--- src/rtl/nw_pkg.sv ---
// nw_pkg: definitions shared by the Needleman-Wunsch loader and grid.
//   nw_loader_state_t : loader FSM state encoding
//   LENGTH/CWIDTH/SWIDTH : default string length, char width, score width
//   MATCH/INDEL/MISMATCH : default scoring constants of the grid
package nw_pkg;

  localparam int LENGTH   = 10;
  localparam int CWIDTH   = 2;
  localparam int SWIDTH   = 16;
  localparam int MATCH    = 1;
  localparam int INDEL    = -1;
  localparam int MISMATCH = -1;

  typedef enum logic [2:0] {
    LOAD_S1 = 3'd0,
    LOAD_S2 = 3'd1,
    FIRE    = 3'd2,
    WAIT    = 3'd3,
    RESULT  = 3'd4
  } nw_loader_state_t;

endpackage

--- src/rtl/nw_stream_loader.sv ---
// nw_stream_loader: serial-to-parallel front end for the Needleman-Wunsch grid.
// Packs a character stream (s1 first, then s2) into grid_s1/grid_s2, pulses
// grid_valid for one cycle, waits for a rising edge of grid_done, captures
// grid_score and offers it on a valid/ready result port. One alignment at a
// time.
//
// Optional build macro NW_LOADER_TIMEOUT_EN adds a watchdog that ends WAIT
// after TIMEOUT cycles with res_score = 0 and res_timeout = 1. Without it,
// res_timeout is tied to 0 and WAIT waits indefinitely.
//
// Ports:
//   clk, rst_n (async, active-low)
//   in_valid/in_ready/in_char     : character stream input
//   grid_s1/grid_s2/grid_valid    : packed strings and start pulse to the grid
//   grid_score/grid_done          : grid result (done may be pulse or level)
//   res_valid/res_ready/res_score/res_timeout : result output
module nw_stream_loader #(
  parameter int LENGTH  = nw_pkg::LENGTH,
  parameter int CWIDTH  = nw_pkg::CWIDTH,
  parameter int SWIDTH  = nw_pkg::SWIDTH,
  parameter int TIMEOUT = 1024
) (
  input  logic                     clk,
  input  logic                     rst_n,
  input  logic                     in_valid,
  output logic                     in_ready,
  input  logic [CWIDTH-1:0]        in_char,
  output logic [LENGTH*CWIDTH-1:0] grid_s1,
  output logic [LENGTH*CWIDTH-1:0] grid_s2,
  output logic                     grid_valid,
  input  logic signed [SWIDTH-1:0] grid_score,
  input  logic                     grid_done,
  output logic                     res_valid,
  input  logic                     res_ready,
  output logic signed [SWIDTH-1:0] res_score,
  output logic                     res_timeout
);

  import nw_pkg::*;

  localparam int IDX_W = (LENGTH > 1) ? $clog2(LENGTH) : 1;
  localparam logic [IDX_W-1:0] IDX_LAST = IDX_W'(LENGTH - 1);

  nw_loader_state_t          state_q, state_d;
  logic [IDX_W-1:0]          idx_q, idx_d;
  logic [LENGTH*CWIDTH-1:0]  s1_q, s1_d;
  logic [LENGTH*CWIDTH-1:0]  s2_q, s2_d;
  logic signed [SWIDTH-1:0]  score_q, score_d;
  logic                      done_q;
  logic                      accept;
  logic                      done_rise;

`ifdef NW_LOADER_TIMEOUT_EN
  localparam int TO_W = (TIMEOUT > 1) ? $clog2(TIMEOUT) : 1;
  localparam logic [TO_W-1:0] TO_LAST = TO_W'(TIMEOUT - 1);

  logic [TO_W-1:0] wd_q, wd_d;
  logic            tout_q, tout_d;
  logic            wd_hit;

  // Counter is cleared while in FIRE so it reads 0 on the first WAIT cycle.
  always_comb begin
    wd_d = wd_q;
    if (state_q == FIRE) begin
      wd_d = '0;
    end else if (state_q == WAIT) begin
      wd_d = wd_q + 1'b1;
    end
  end

  assign wd_hit = (state_q == WAIT) && (wd_q == TO_LAST);

  always_ff @(posedge clk or negedge rst_n) begin
    if (!rst_n) begin
      wd_q   <= '0;
      tout_q <= 1'b0;
    end else begin
      wd_q   <= wd_d;
      tout_q <= tout_d;
    end
  end

  assign res_timeout = tout_q;
`else
  // No watchdog: TIMEOUT has no effect, the expression is constant 0.
  assign res_timeout = (TIMEOUT < 0);
`endif

  assign in_ready   = (state_q == LOAD_S1) || (state_q == LOAD_S2);
  assign grid_valid = (state_q == FIRE);
  assign res_valid  = (state_q == RESULT);
  assign grid_s1    = s1_q;
  assign grid_s2    = s2_q;
  assign res_score  = score_q;

  assign accept    = in_valid && in_ready;
  // Edge detect, so a done level left over from the previous run is ignored.
  assign done_rise = grid_done && !done_q;

  always_comb begin
    state_d = state_q;
    idx_d   = idx_q;
    s1_d    = s1_q;
    s2_d    = s2_q;
    score_d = score_q;
`ifdef NW_LOADER_TIMEOUT_EN
    tout_d  = tout_q;
`endif
    case (state_q)
      LOAD_S1: begin
        if (accept) begin
          s1_d[idx_q*CWIDTH +: CWIDTH] = in_char;
          if (idx_q == IDX_LAST) begin
            idx_d   = '0;
            state_d = LOAD_S2;
          end else begin
            idx_d = idx_q + 1'b1;
          end
        end
      end
      LOAD_S2: begin
        if (accept) begin
          s2_d[idx_q*CWIDTH +: CWIDTH] = in_char;
          if (idx_q == IDX_LAST) begin
            idx_d   = '0;
            state_d = FIRE;
          end else begin
            idx_d = idx_q + 1'b1;
          end
        end
      end
      FIRE: begin
        state_d = WAIT;
      end
      WAIT: begin
        // A done edge takes priority over a watchdog expiry in the same cycle.
        if (done_rise) begin
          score_d = grid_score;
`ifdef NW_LOADER_TIMEOUT_EN
          tout_d  = 1'b0;
`endif
          state_d = RESULT;
        end
`ifdef NW_LOADER_TIMEOUT_EN
        else if (wd_hit) begin
          score_d = '0;
          tout_d  = 1'b1;
          state_d = RESULT;
        end
`endif
      end
      RESULT: begin
        if (res_ready) begin
          state_d = LOAD_S1;
        end
      end
      default: begin
        state_d = LOAD_S1;
      end
    endcase
  end

  always_ff @(posedge clk or negedge rst_n) begin
    if (!rst_n) begin
      state_q <= LOAD_S1;
      idx_q   <= '0;
      s1_q    <= '0;
      s2_q    <= '0;
      score_q <= '0;
      done_q  <= 1'b0;
    end else begin
      state_q <= state_d;
      idx_q   <= idx_d;
      s1_q    <= s1_d;
      s2_q    <= s2_d;
      score_q <= score_d;
      done_q  <= grid_done;
    end
  end

endmodule

--- config.mk ---
export PLATFORM = ihp-sg13g2
export DESIGN_NAME = nw_stream_loader
export DESIGN_NICKNAME = d
export VERILOG_FILES = /design/src/rtl/nw_pkg.sv /design/src/rtl/nw_stream_loader.sv
export SDC_FILE = /design/constraint.sdc
export NUM_CORES = 1
export LEC_CHECK = 0
export ABC_AREA = 1
export BUFFER_PORTS_ARGS = -buffer_cell sg13g2_buf_1
export CORE_UTILIZATION = 44
export CTS_BUF_LIST = sg13g2_buf_2 sg13g2_buf_4 sg13g2_buf_8
export CTS_CLUSTER_DIAMETER = 150
export DETAILED_ROUTE_END_ITERATION = 16
export MAX_ROUTING_LAYER = Metal4
export PLACE_DENSITY = 0.75
export SLEW_MARGIN = 5
export SYNTH_ARGS = -nofsm -noshare
export SYNTH_HDL_FRONTEND = slang
export SYNTH_SLANG_ARGS = --single-unit
--- constraint.sdc ---
create_clock -name clk -period 0.95 [get_ports clk]
set_input_delay 0 -clock clk [delete_from_list [all_inputs] [get_ports clk]]
set_output_delay 0 -clock clk [all_outputs]
set_load 0.05 [all_outputs]
After elaboration in Yosys (flattened, before gate mapping)
Index checks and enable logic that the tools add are counted.
{ "word_totals": {"regBits": 64} }
{ "op_classes": {"n_addsub": 2, "n_reduce_logical": 11, "n_eq_ne": 11, "muxes": 10, "shift": 2} }
{ "ops": {"columns": ["op", "count"], "rows": [
  ["bitwise mux 20 bit", 2],
  ["negation 5 -> 34 bit", 1],
  ["variable shift 2 x 34 -> 20 bit, first input constant", 1],
  ["indexed part select 2 x 34 -> 20 bit", 1],
  ["2-to-1 mux 3 bit", 6],
  ["case mux 3 bit (5 select lines)", 1],
  ["AND reduction 2 bit", 4],
  ["== test 3 x 2 -> 1 bit, second input constant", 2],
  ["!= test 2 x 1 -> 1 bit, second input constant", 3],
  ["!= test 2 bit, second input constant", 3],
  ["AND reduction 6 bit", 1],
  ["adder 4 x 1 -> 4 bit, second input constant", 1],
  ["== test 4 bit, second input constant", 1],
  ["2-to-1 mux 4 bit", 1],
  ["== test 3 x 1 -> 1 bit, second input constant", 1],
  ["== test 3 bit, second input constant", 1],
  ["logical NOT 3 bit", 1],
  ["logical AND 1 bit", 2],
  ["OR reduction 2 bit", 1],
  ["logical NOT 1 bit", 1],
  ["logical OR 1 bit", 1]
]} }

Longest topological paths before layout
Gate-level depths: netlist of the first run.
{ "logic_depth": {"word_depth": 5, "ltp_mapped": 7} }

Worst setup path after synthesis of the first run
OpenSTA, ideal clock, no wires.
{ "synth_path": {"path_type": "register -> register", "startpoint": "reg state_q[2]", "endpoint": "reg idx_q[2]", "stages_incl_launch_ff": 5, "period_less_slack_ns": 1.139, "setup_slack_ns": -0.189, "path_buffers": 0, "t_arrival_ns": 1.011, "cell_sequence": "dfrbpq_1 > nor2_1 > nand2_1 > nor2_1 > xnor2_1"} }
{ "synth_via": {"elab_chain_len": 4} }
{ "synth_lines": {"columns": ["element", "line", "text"], "rows": [
  ["start, declared", "nw_stream_loader.sv:44", "nw_loader_state_t state_q, state_d;"],
  ["start signal, assigned", "nw_stream_loader.sv:172", "state_q <= state_d;"],
  ["== test 3 x 1 -> 1 bit or logical NOT 3 bit (tied branches)", "nw_stream_loader.sv:89", "assign in_ready = (state_q == LOAD_S1) || (state_q == LOAD_S2);"],
  ["logical OR 1 bit (*)", "nw_stream_loader.sv:89", null],
  ["net in_ready", "nw_stream_loader.sv:26", "output logic in_ready,"],
  ["logical AND 1 bit (*)", "nw_stream_loader.sv:96", "assign accept = in_valid && in_ready;"],
  ["AND reduction 2 bit (no source line) (*)", null, null],
  ["end signal, assigned", "nw_stream_loader.sv:173", "idx_q <= idx_d;"],
  ["end, declared", "nw_stream_loader.sv:45", "logic [IDX_W-1:0] idx_q, idx_d;"]
]} }
Mark *: on every way through the listed nets, which the timed path passes. The rest lies on a longest branch.
A chain may end at the register's enable or synchronous reset.

Worst setup path after layout of the first run
{ "layout_path": {"startpoint": "reg idx_q[0]", "endpoint": "reg s2_q[18], in the netlist grid_s2[18]"} }
{ "layout_via": {"elab_chain_len": 3} }
{ "layout_lines": {"columns": ["element", "line", "text"], "rows": [
  ["negation 5 -> 34 bit (*)", "nw_stream_loader.sv:123", "s2_d[idx_q*CWIDTH +: CWIDTH] = in_char;"],
  ["indexed part select 2 x 34 -> 20 bit or variable shift 2 x 34 -> 20 bit (tied branches)", "nw_stream_loader.sv:123", null],
  ["bitwise mux 20 bit (*)", "nw_stream_loader.sv:123", null],
  ["end signal, assigned", "nw_stream_loader.sv:168", "s2_q <= '0;"],
  ["end signal, assigned", "nw_stream_loader.sv:175", "s2_q <= s2_d;"],
  ["end, declared", "nw_stream_loader.sv:47", "logic [LENGTH*CWIDTH-1:0] s2_q, s2_d;"]
]} }
Every way passes the cells marked *; elsewhere a longest branch is shown, timed or not.

==> flow_summary.toml, run 1 <==
[power_and_ir_drop]
power_density_nw_per_um2 = 1606
vdd_drop_max_mv = 17.27
power_mw = 11.39
p_leak_nw = 316.3

[timing]
drv_slew = 0
max_freq_mhz = 1017
setup_viol = 9
period_minus_slack_ns = 0.9837
hold_viol = 0
drv_fanout = 1
fin_crit_sh_pct = 103.5
fin_ws_ns = -0.03366
slew_headroom_pct = 90.41
tightest_slew_ns = 0.2405
rsz0062_at_grt = "yes"
skew_ns = 0.005834

[setup_path]
crit_required_ns = 1.17
worstPathArrival_ns = 1.20
cp_max_fo = 4
critPathLaunchType = "flop"
criticalPathCategory = "flop to flop"
endpoint_kind = "flop"

[synth]
synth_area_leaders = "dfrbpq_1, nand2_1, mux2_1, nor2_1, o21ai_1"
ys_seq_area_share_pct = 61.85
yosysTopAreaCellShare_pct = 61.85
synth.net_count = 303
synth_area_sq_um = 5069
yosysTopAreaCell = "dfrbpq_1"
avgSynthCellArea_sq_um = 18.11
ys_types = 22
synth_seq_cells = 64
synth_cells = 280
synth_warnings = 1

[finish]
finalNonFillerCells = 442
final_common_cell = "buf_1"
drive_gt1_share_pct = 23.98
fin_util_pct = 62.60
diodes = 0
finalNetCount = 467
final_cell_mix = "buf_1, dfrbpq_1, nand2_1"
syn2layout_area_growth_pct = 39.91

[routing]
num_vias = 2408
wl_metal3_mm = 4.872
detail-route-antenna-nets = 0
wl_metal4_um = 255
wire_per_inst_um = 24.65
wirelength_mm = 10.90
wl_metal2_mm = 5.769
drc_errors = 0
via_per_inst = 5.448
first_iter_violations = 112
first_pass_iters = 4

[worst_hold_path]
hp-class = "primary input to flop"

[floorplan]
die_area_sq_um = 20260
rows = 28
nWellTaps = 0
die_x_um = 142.3
die_y_um = 142.3
core_area_sq_um = 11330
pin_count = 83
initial_utilization_pct = 44.75

[clocking]
cts_sinks = 64
htreeDepth = 4
clk_pin_slew_ns = 0.03
cts_buffers = 17
cts_root_buffer = "buf_4"
clk_path_buf_depth = 2
cts_tree = "done"
insertion_delay_ns = 0.34

[place]
preCtsSetupSlack_ns = -0.03753
place_inst = 390
io_buffers = 81
hpwl_mm = 7.700
globalplace.congestion = 0.6940

[grt]
track_usage_pct = 10.19
grt_pass1_wl_mm = 16.14
grt_overflow = 0
grt_max_degree = 17
grt_pass1_vias = 2490
antenna_found_initial = 0

[status]
status = "finished with violations"
violations = "fanout limit, setup timing"

[job]
drv_cap = 0
[kinds of logic (layout without fill, tap and decap cells)]
group                  after synthesis  count (layout)  synth area share (%)
AND/OR/NAND/NOR                    132             132                 21.40
other                                1               1                0.1432
buffers and inverters               27             189                 3.508
XOR/XNOR                             2               2                0.5727
AO/OA/AOI/OAI                       38              38                 6.800
flip-flops                          64              64                 61.85
multiplexers                        16              16                 5.727
[metal layers]
metal   vias to the layer above  global-route usage [%]  part of all wire [%]
Metal5                        -                       -                     0
Metal4                        0                       0                   2.3
Metal3                       51                   12.03                    45
Metal2                     1063                   18.00                    53
Metal1                     1294                       -                     -
[where the power goes]
part	total, mW	internal (mW)	switching [mW]
registers	5.47	5.08	0.387
logic	3.94	1.13	2.81
clock network	1.97	1.27	0.707
total	11.4	7.49	3.90
[path summary, 6_finish.rpt]
| kind | start | endpoint | slack, ns | cells after the start |
|---|---|---|---|---|
| worst max-delay path | idx_q[0] | grid_s2[18] | -0.03 | 6 |
| worst min-delay path | grid_done | done_q | 0.15 | 2 |
| worst max register to register | idx_q[0] | grid_s2[18] | -0.03 | 6 |
| worst min register to register | grid_s1[2] | grid_s1[2] | 0.29 | 2 |
| max in group asynchronous | rst_n | grid_s1[10] | 0.32 | 4 |
| min in group asynchronous | rst_n | res_score[12] | 0.32 | 3 |
[synth_stat cells (all sizes together)]
cell type	number
nor3	11
nand2b	6
nor2	36
dfrbpq	64
nand2	64
o21ai	22
buf	4
inv	23
xnor2	2
nand3	11
tielo	1
a21oi	16
mux2	16
nand4	3
nor2b	1
[flip-flops by register name (all words and copies together) (netlist names)]
| register | flops |
|---|---|
| idx_q | 4 |
| grid_s2 | 20 |
| done_q | 1 |
| res_score | 16 |
| state_q | 3 |
| grid_s1 | 20 |
[stage by stage]
step                hold slack (ns)  instance area (sq um)   TNS (ns)
floorplan                   0.03223                   5073          0
global placement             0.1001                   5891  -0.002861
detailed placement           0.1059                   5891    -0.3172
CTS                          0.1267                   6728   -0.08741
global route                 0.1288                   7092     -1.487
finish                       0.1464                   7092    -0.1225
[final cells by class]
| type | instances | area [sq um] |
|---|---|---|
| Sequential cell | 64 | 3146 |
| Inverter | 23 | 147.0 |
| Timing Repair Buffer | 149 | 1486 |
| Tie cell | 1 | 7.258 |
| Multi-Input combinational cell | 188 | 1914 |
| Clock buffer | 17 | 391.9 |
| Fill cell | 565 | 4237 |
[critical path, cell delays in order (launching register included)]
cell      delay, ns
dfrbpq_2       0.20
inv_2          0.04
nor3_2         0.19
buf_2          0.14
nand4_1        0.13
buf_1          0.11
a21oi_1        0.06
[what timing repair did]
action	in CTS	in global routing
resized for setup	10	65
hold endpoints to repair	35	0
pin swaps	3	24
cloned	0	0
hold buffers	22	0
setup buffers	4	9
setup endpoints to repair	33	58
Power figures use the tool's default switching activity.
==> run 2: changes to the inputs <==
CELL_PAD_IN_SITES_DETAIL_PLACEMENT = 0   (was not set)
CELL_PAD_IN_SITES_GLOBAL_PLACEMENT = 1   (was not set)
CORE_UTILIZATION = 43   (was 44)
GPL_TIMING_DRIVEN = 0   (was not set)
PLACE_DENSITY = 0.89   (was 0.75)
==> run 2 against run 1 <==
  * Core utilization up 1.7 points
  * Non-clock buffer count up 15
  * Largest power group unchanged
  * The flow still finishes with violations (fanout limit, setup timing)
  * Design area up 3.6%
  * Highest routed layer unchanged
  * Sequential cell count unchanged
  * Critical path type unchanged
  * Combinational power up 5%
  * Global-route usage up 0.18 points
==> flow_summary.toml, run 2 (same netlist as run 1, synthesis figures left out) <==
[clocking]
insertion_delay_ns = 0.34
htreeDepth = 4
cts_root_buffer = "buf_4"
cts_sinks = 64
clk_pin_slew_ns = 0.03
cts_tree = "done"
cts_buffers = 17
clk_path_buf_depth = 2

[setup_path]
critPathLaunchType = "flop"
crit_required_ns = 1.16
endpoint_kind = "flop"
cp_max_fo = 5
criticalPathCategory = "flop to flop"
worstPathArrival_ns = 1.19

[timing]
slew_headroom_pct = 90.37
period_minus_slack_ns = 0.9790
fin_crit_sh_pct = 103.1
hold_viol = 0
fin_ws_ns = -0.02900
drv_slew = 0
setup_viol = 18
skew_ns = 0.009695
tightest_slew_ns = 0.2416
rsz0062_at_grt = "yes"
max_freq_mhz = 1021
drv_fanout = 1

[routing]
via_per_inst = 5.385
detail-route-antenna-nets = 0
first_pass_iters = 4
drc_errors = 0
wl_metal3_mm = 4.990
num_vias = 2461
wire_per_inst_um = 24.72
wl_metal4_um = 81
wirelength_mm = 11.30
first_iter_violations = 96
wl_metal2_mm = 6.227

[place]
io_buffers = 81
globalplace.congestion = 0.6708
hpwl_mm = 7.550
preCtsSetupSlack_ns = -0.2290
place_area_sq_um = 5755

[finish]
drive_gt1_share_pct = 24.95
finalNetCount = 482
diodes = 0
final_cell_mix = "buf_1, dfrbpq_1, nand2_1"
syn2layout_area_growth_pct = 44.92
design_area_sq_um = 7347
final_common_cell = "buf_1"

[grt]
track_usage_pct = 10.38
grt_pass1_vias = 2537
grt_pass1_wl_mm = 16.76
grt_overflow = 0
grt_max_degree = 17
antenna_found_initial = 0

[floorplan]
core_area_sq_um = 11430
rows = 28
pin_count = 83
initial_utilization_pct = 44.35
nWellTaps = 0
die_y_um = 143.6
die_x_um = 143.6
die_area_sq_um = 20620

[worst_hold_path]
hp-class = "primary input to async pin"

[power_and_ir_drop]
vdd_drop_max_mv = 32.15
p_leak_nw = 311.7
power_density_nw_per_um2 = 1581

[status]
status = "finished with violations"
violations = "fanout limit, setup timing"

[job]
drv_cap = 0
-- run 2: cell types whose count changed in the layout (fill, tap and decap cells not counted), sizes merged --
cell	previous run	this run
buf	144	160
dlygate4sd3	22	21
-- run 2: critical path: stages (launching register included) --
cell and delay (ns):
dfrbpq_2 0.21, nor2_2 0.09, buf_2 0.10, nand3_1 0.11, buf_2 0.12, nand2_2 0.07
buf_8 0.09, o21ai_1 0.05
-- run 2: routing by layer --
| metal | GRT usage, % | vias to the layer above | share of wire (%) |
|---|---|---|---|
| Metal1 | - | 1326 | - |
| Metal2 | 18.51 | 1119 | 55 |
| Metal3 | 12.11 | 16 | 44 |
| Metal4 | 0 | 0 | 0.72 |
| Metal5 | - | - | 0 |
-- run 2: power by group --
part	internal (mW)	switching, mW	total, mW
Combinational	1.26	2.87	4.13
Clock	1.27	0.731	2.00
Sequential	5.09	0.407	5.49
-- run 2: layout make-up --
class,count,area (sq um)
fill,562,4084
timing repair buffer,161,1609
buffer,3,76.20
clock buffer,17,391.9
multi-input combinational,188,1956
tie,1,7.258
inverter,23,159.7
sequential,64,3146
-- run 2: final timing paths --
kind / startpoint / end / slack, ns / cells after the start
setup / recovery: idx_q[0] / grid_s1[13] / -0.03 / 7
hold / removal: rst_n / idx_q[3] / 0.15 / 3
setup reg to reg: idx_q[0] / grid_s1[13] / -0.03 / 7
hold reg to reg: grid_s1[13] / grid_s1[13] / 0.29 / 2
max in group asynchronous: rst_n / res_score[1] / 0.31 / 5
min in group clk: grid_done / done_q / 0.15 / 2
-- run 2: through the flow --
step / power [mW] / hold WS (ns) / util, % / setup TNS [ns] / instances
finish: 11.62 / 0.1507 / 64.27 / -0.2967 / 457
global route: 12.13 / 0.1239 / 64.27 / -3.277 / 457
CTS: 11.18 / 0.1415 / 60.29 / -0.07062 / 435
detailed placement: 8.855 / 0.1080 / 50.35 / -5.226 / 374
global placement: 8.767 / 0.09693 / 49.52 / -49.20 / 361
floorplan: 7.925 / 0.03223 / - / 0 / 280
-- run 2: timing repair --
item / 4_1_cts / 5_1_grt
hold buffers: 21 / 0
resized for setup: 39 / 56
endpoints found under the hold margin: 42 / 0
endpoints found under the setup margin: 51 / 65
pin swaps: 16 / 23
setup buffers: 23 / 26
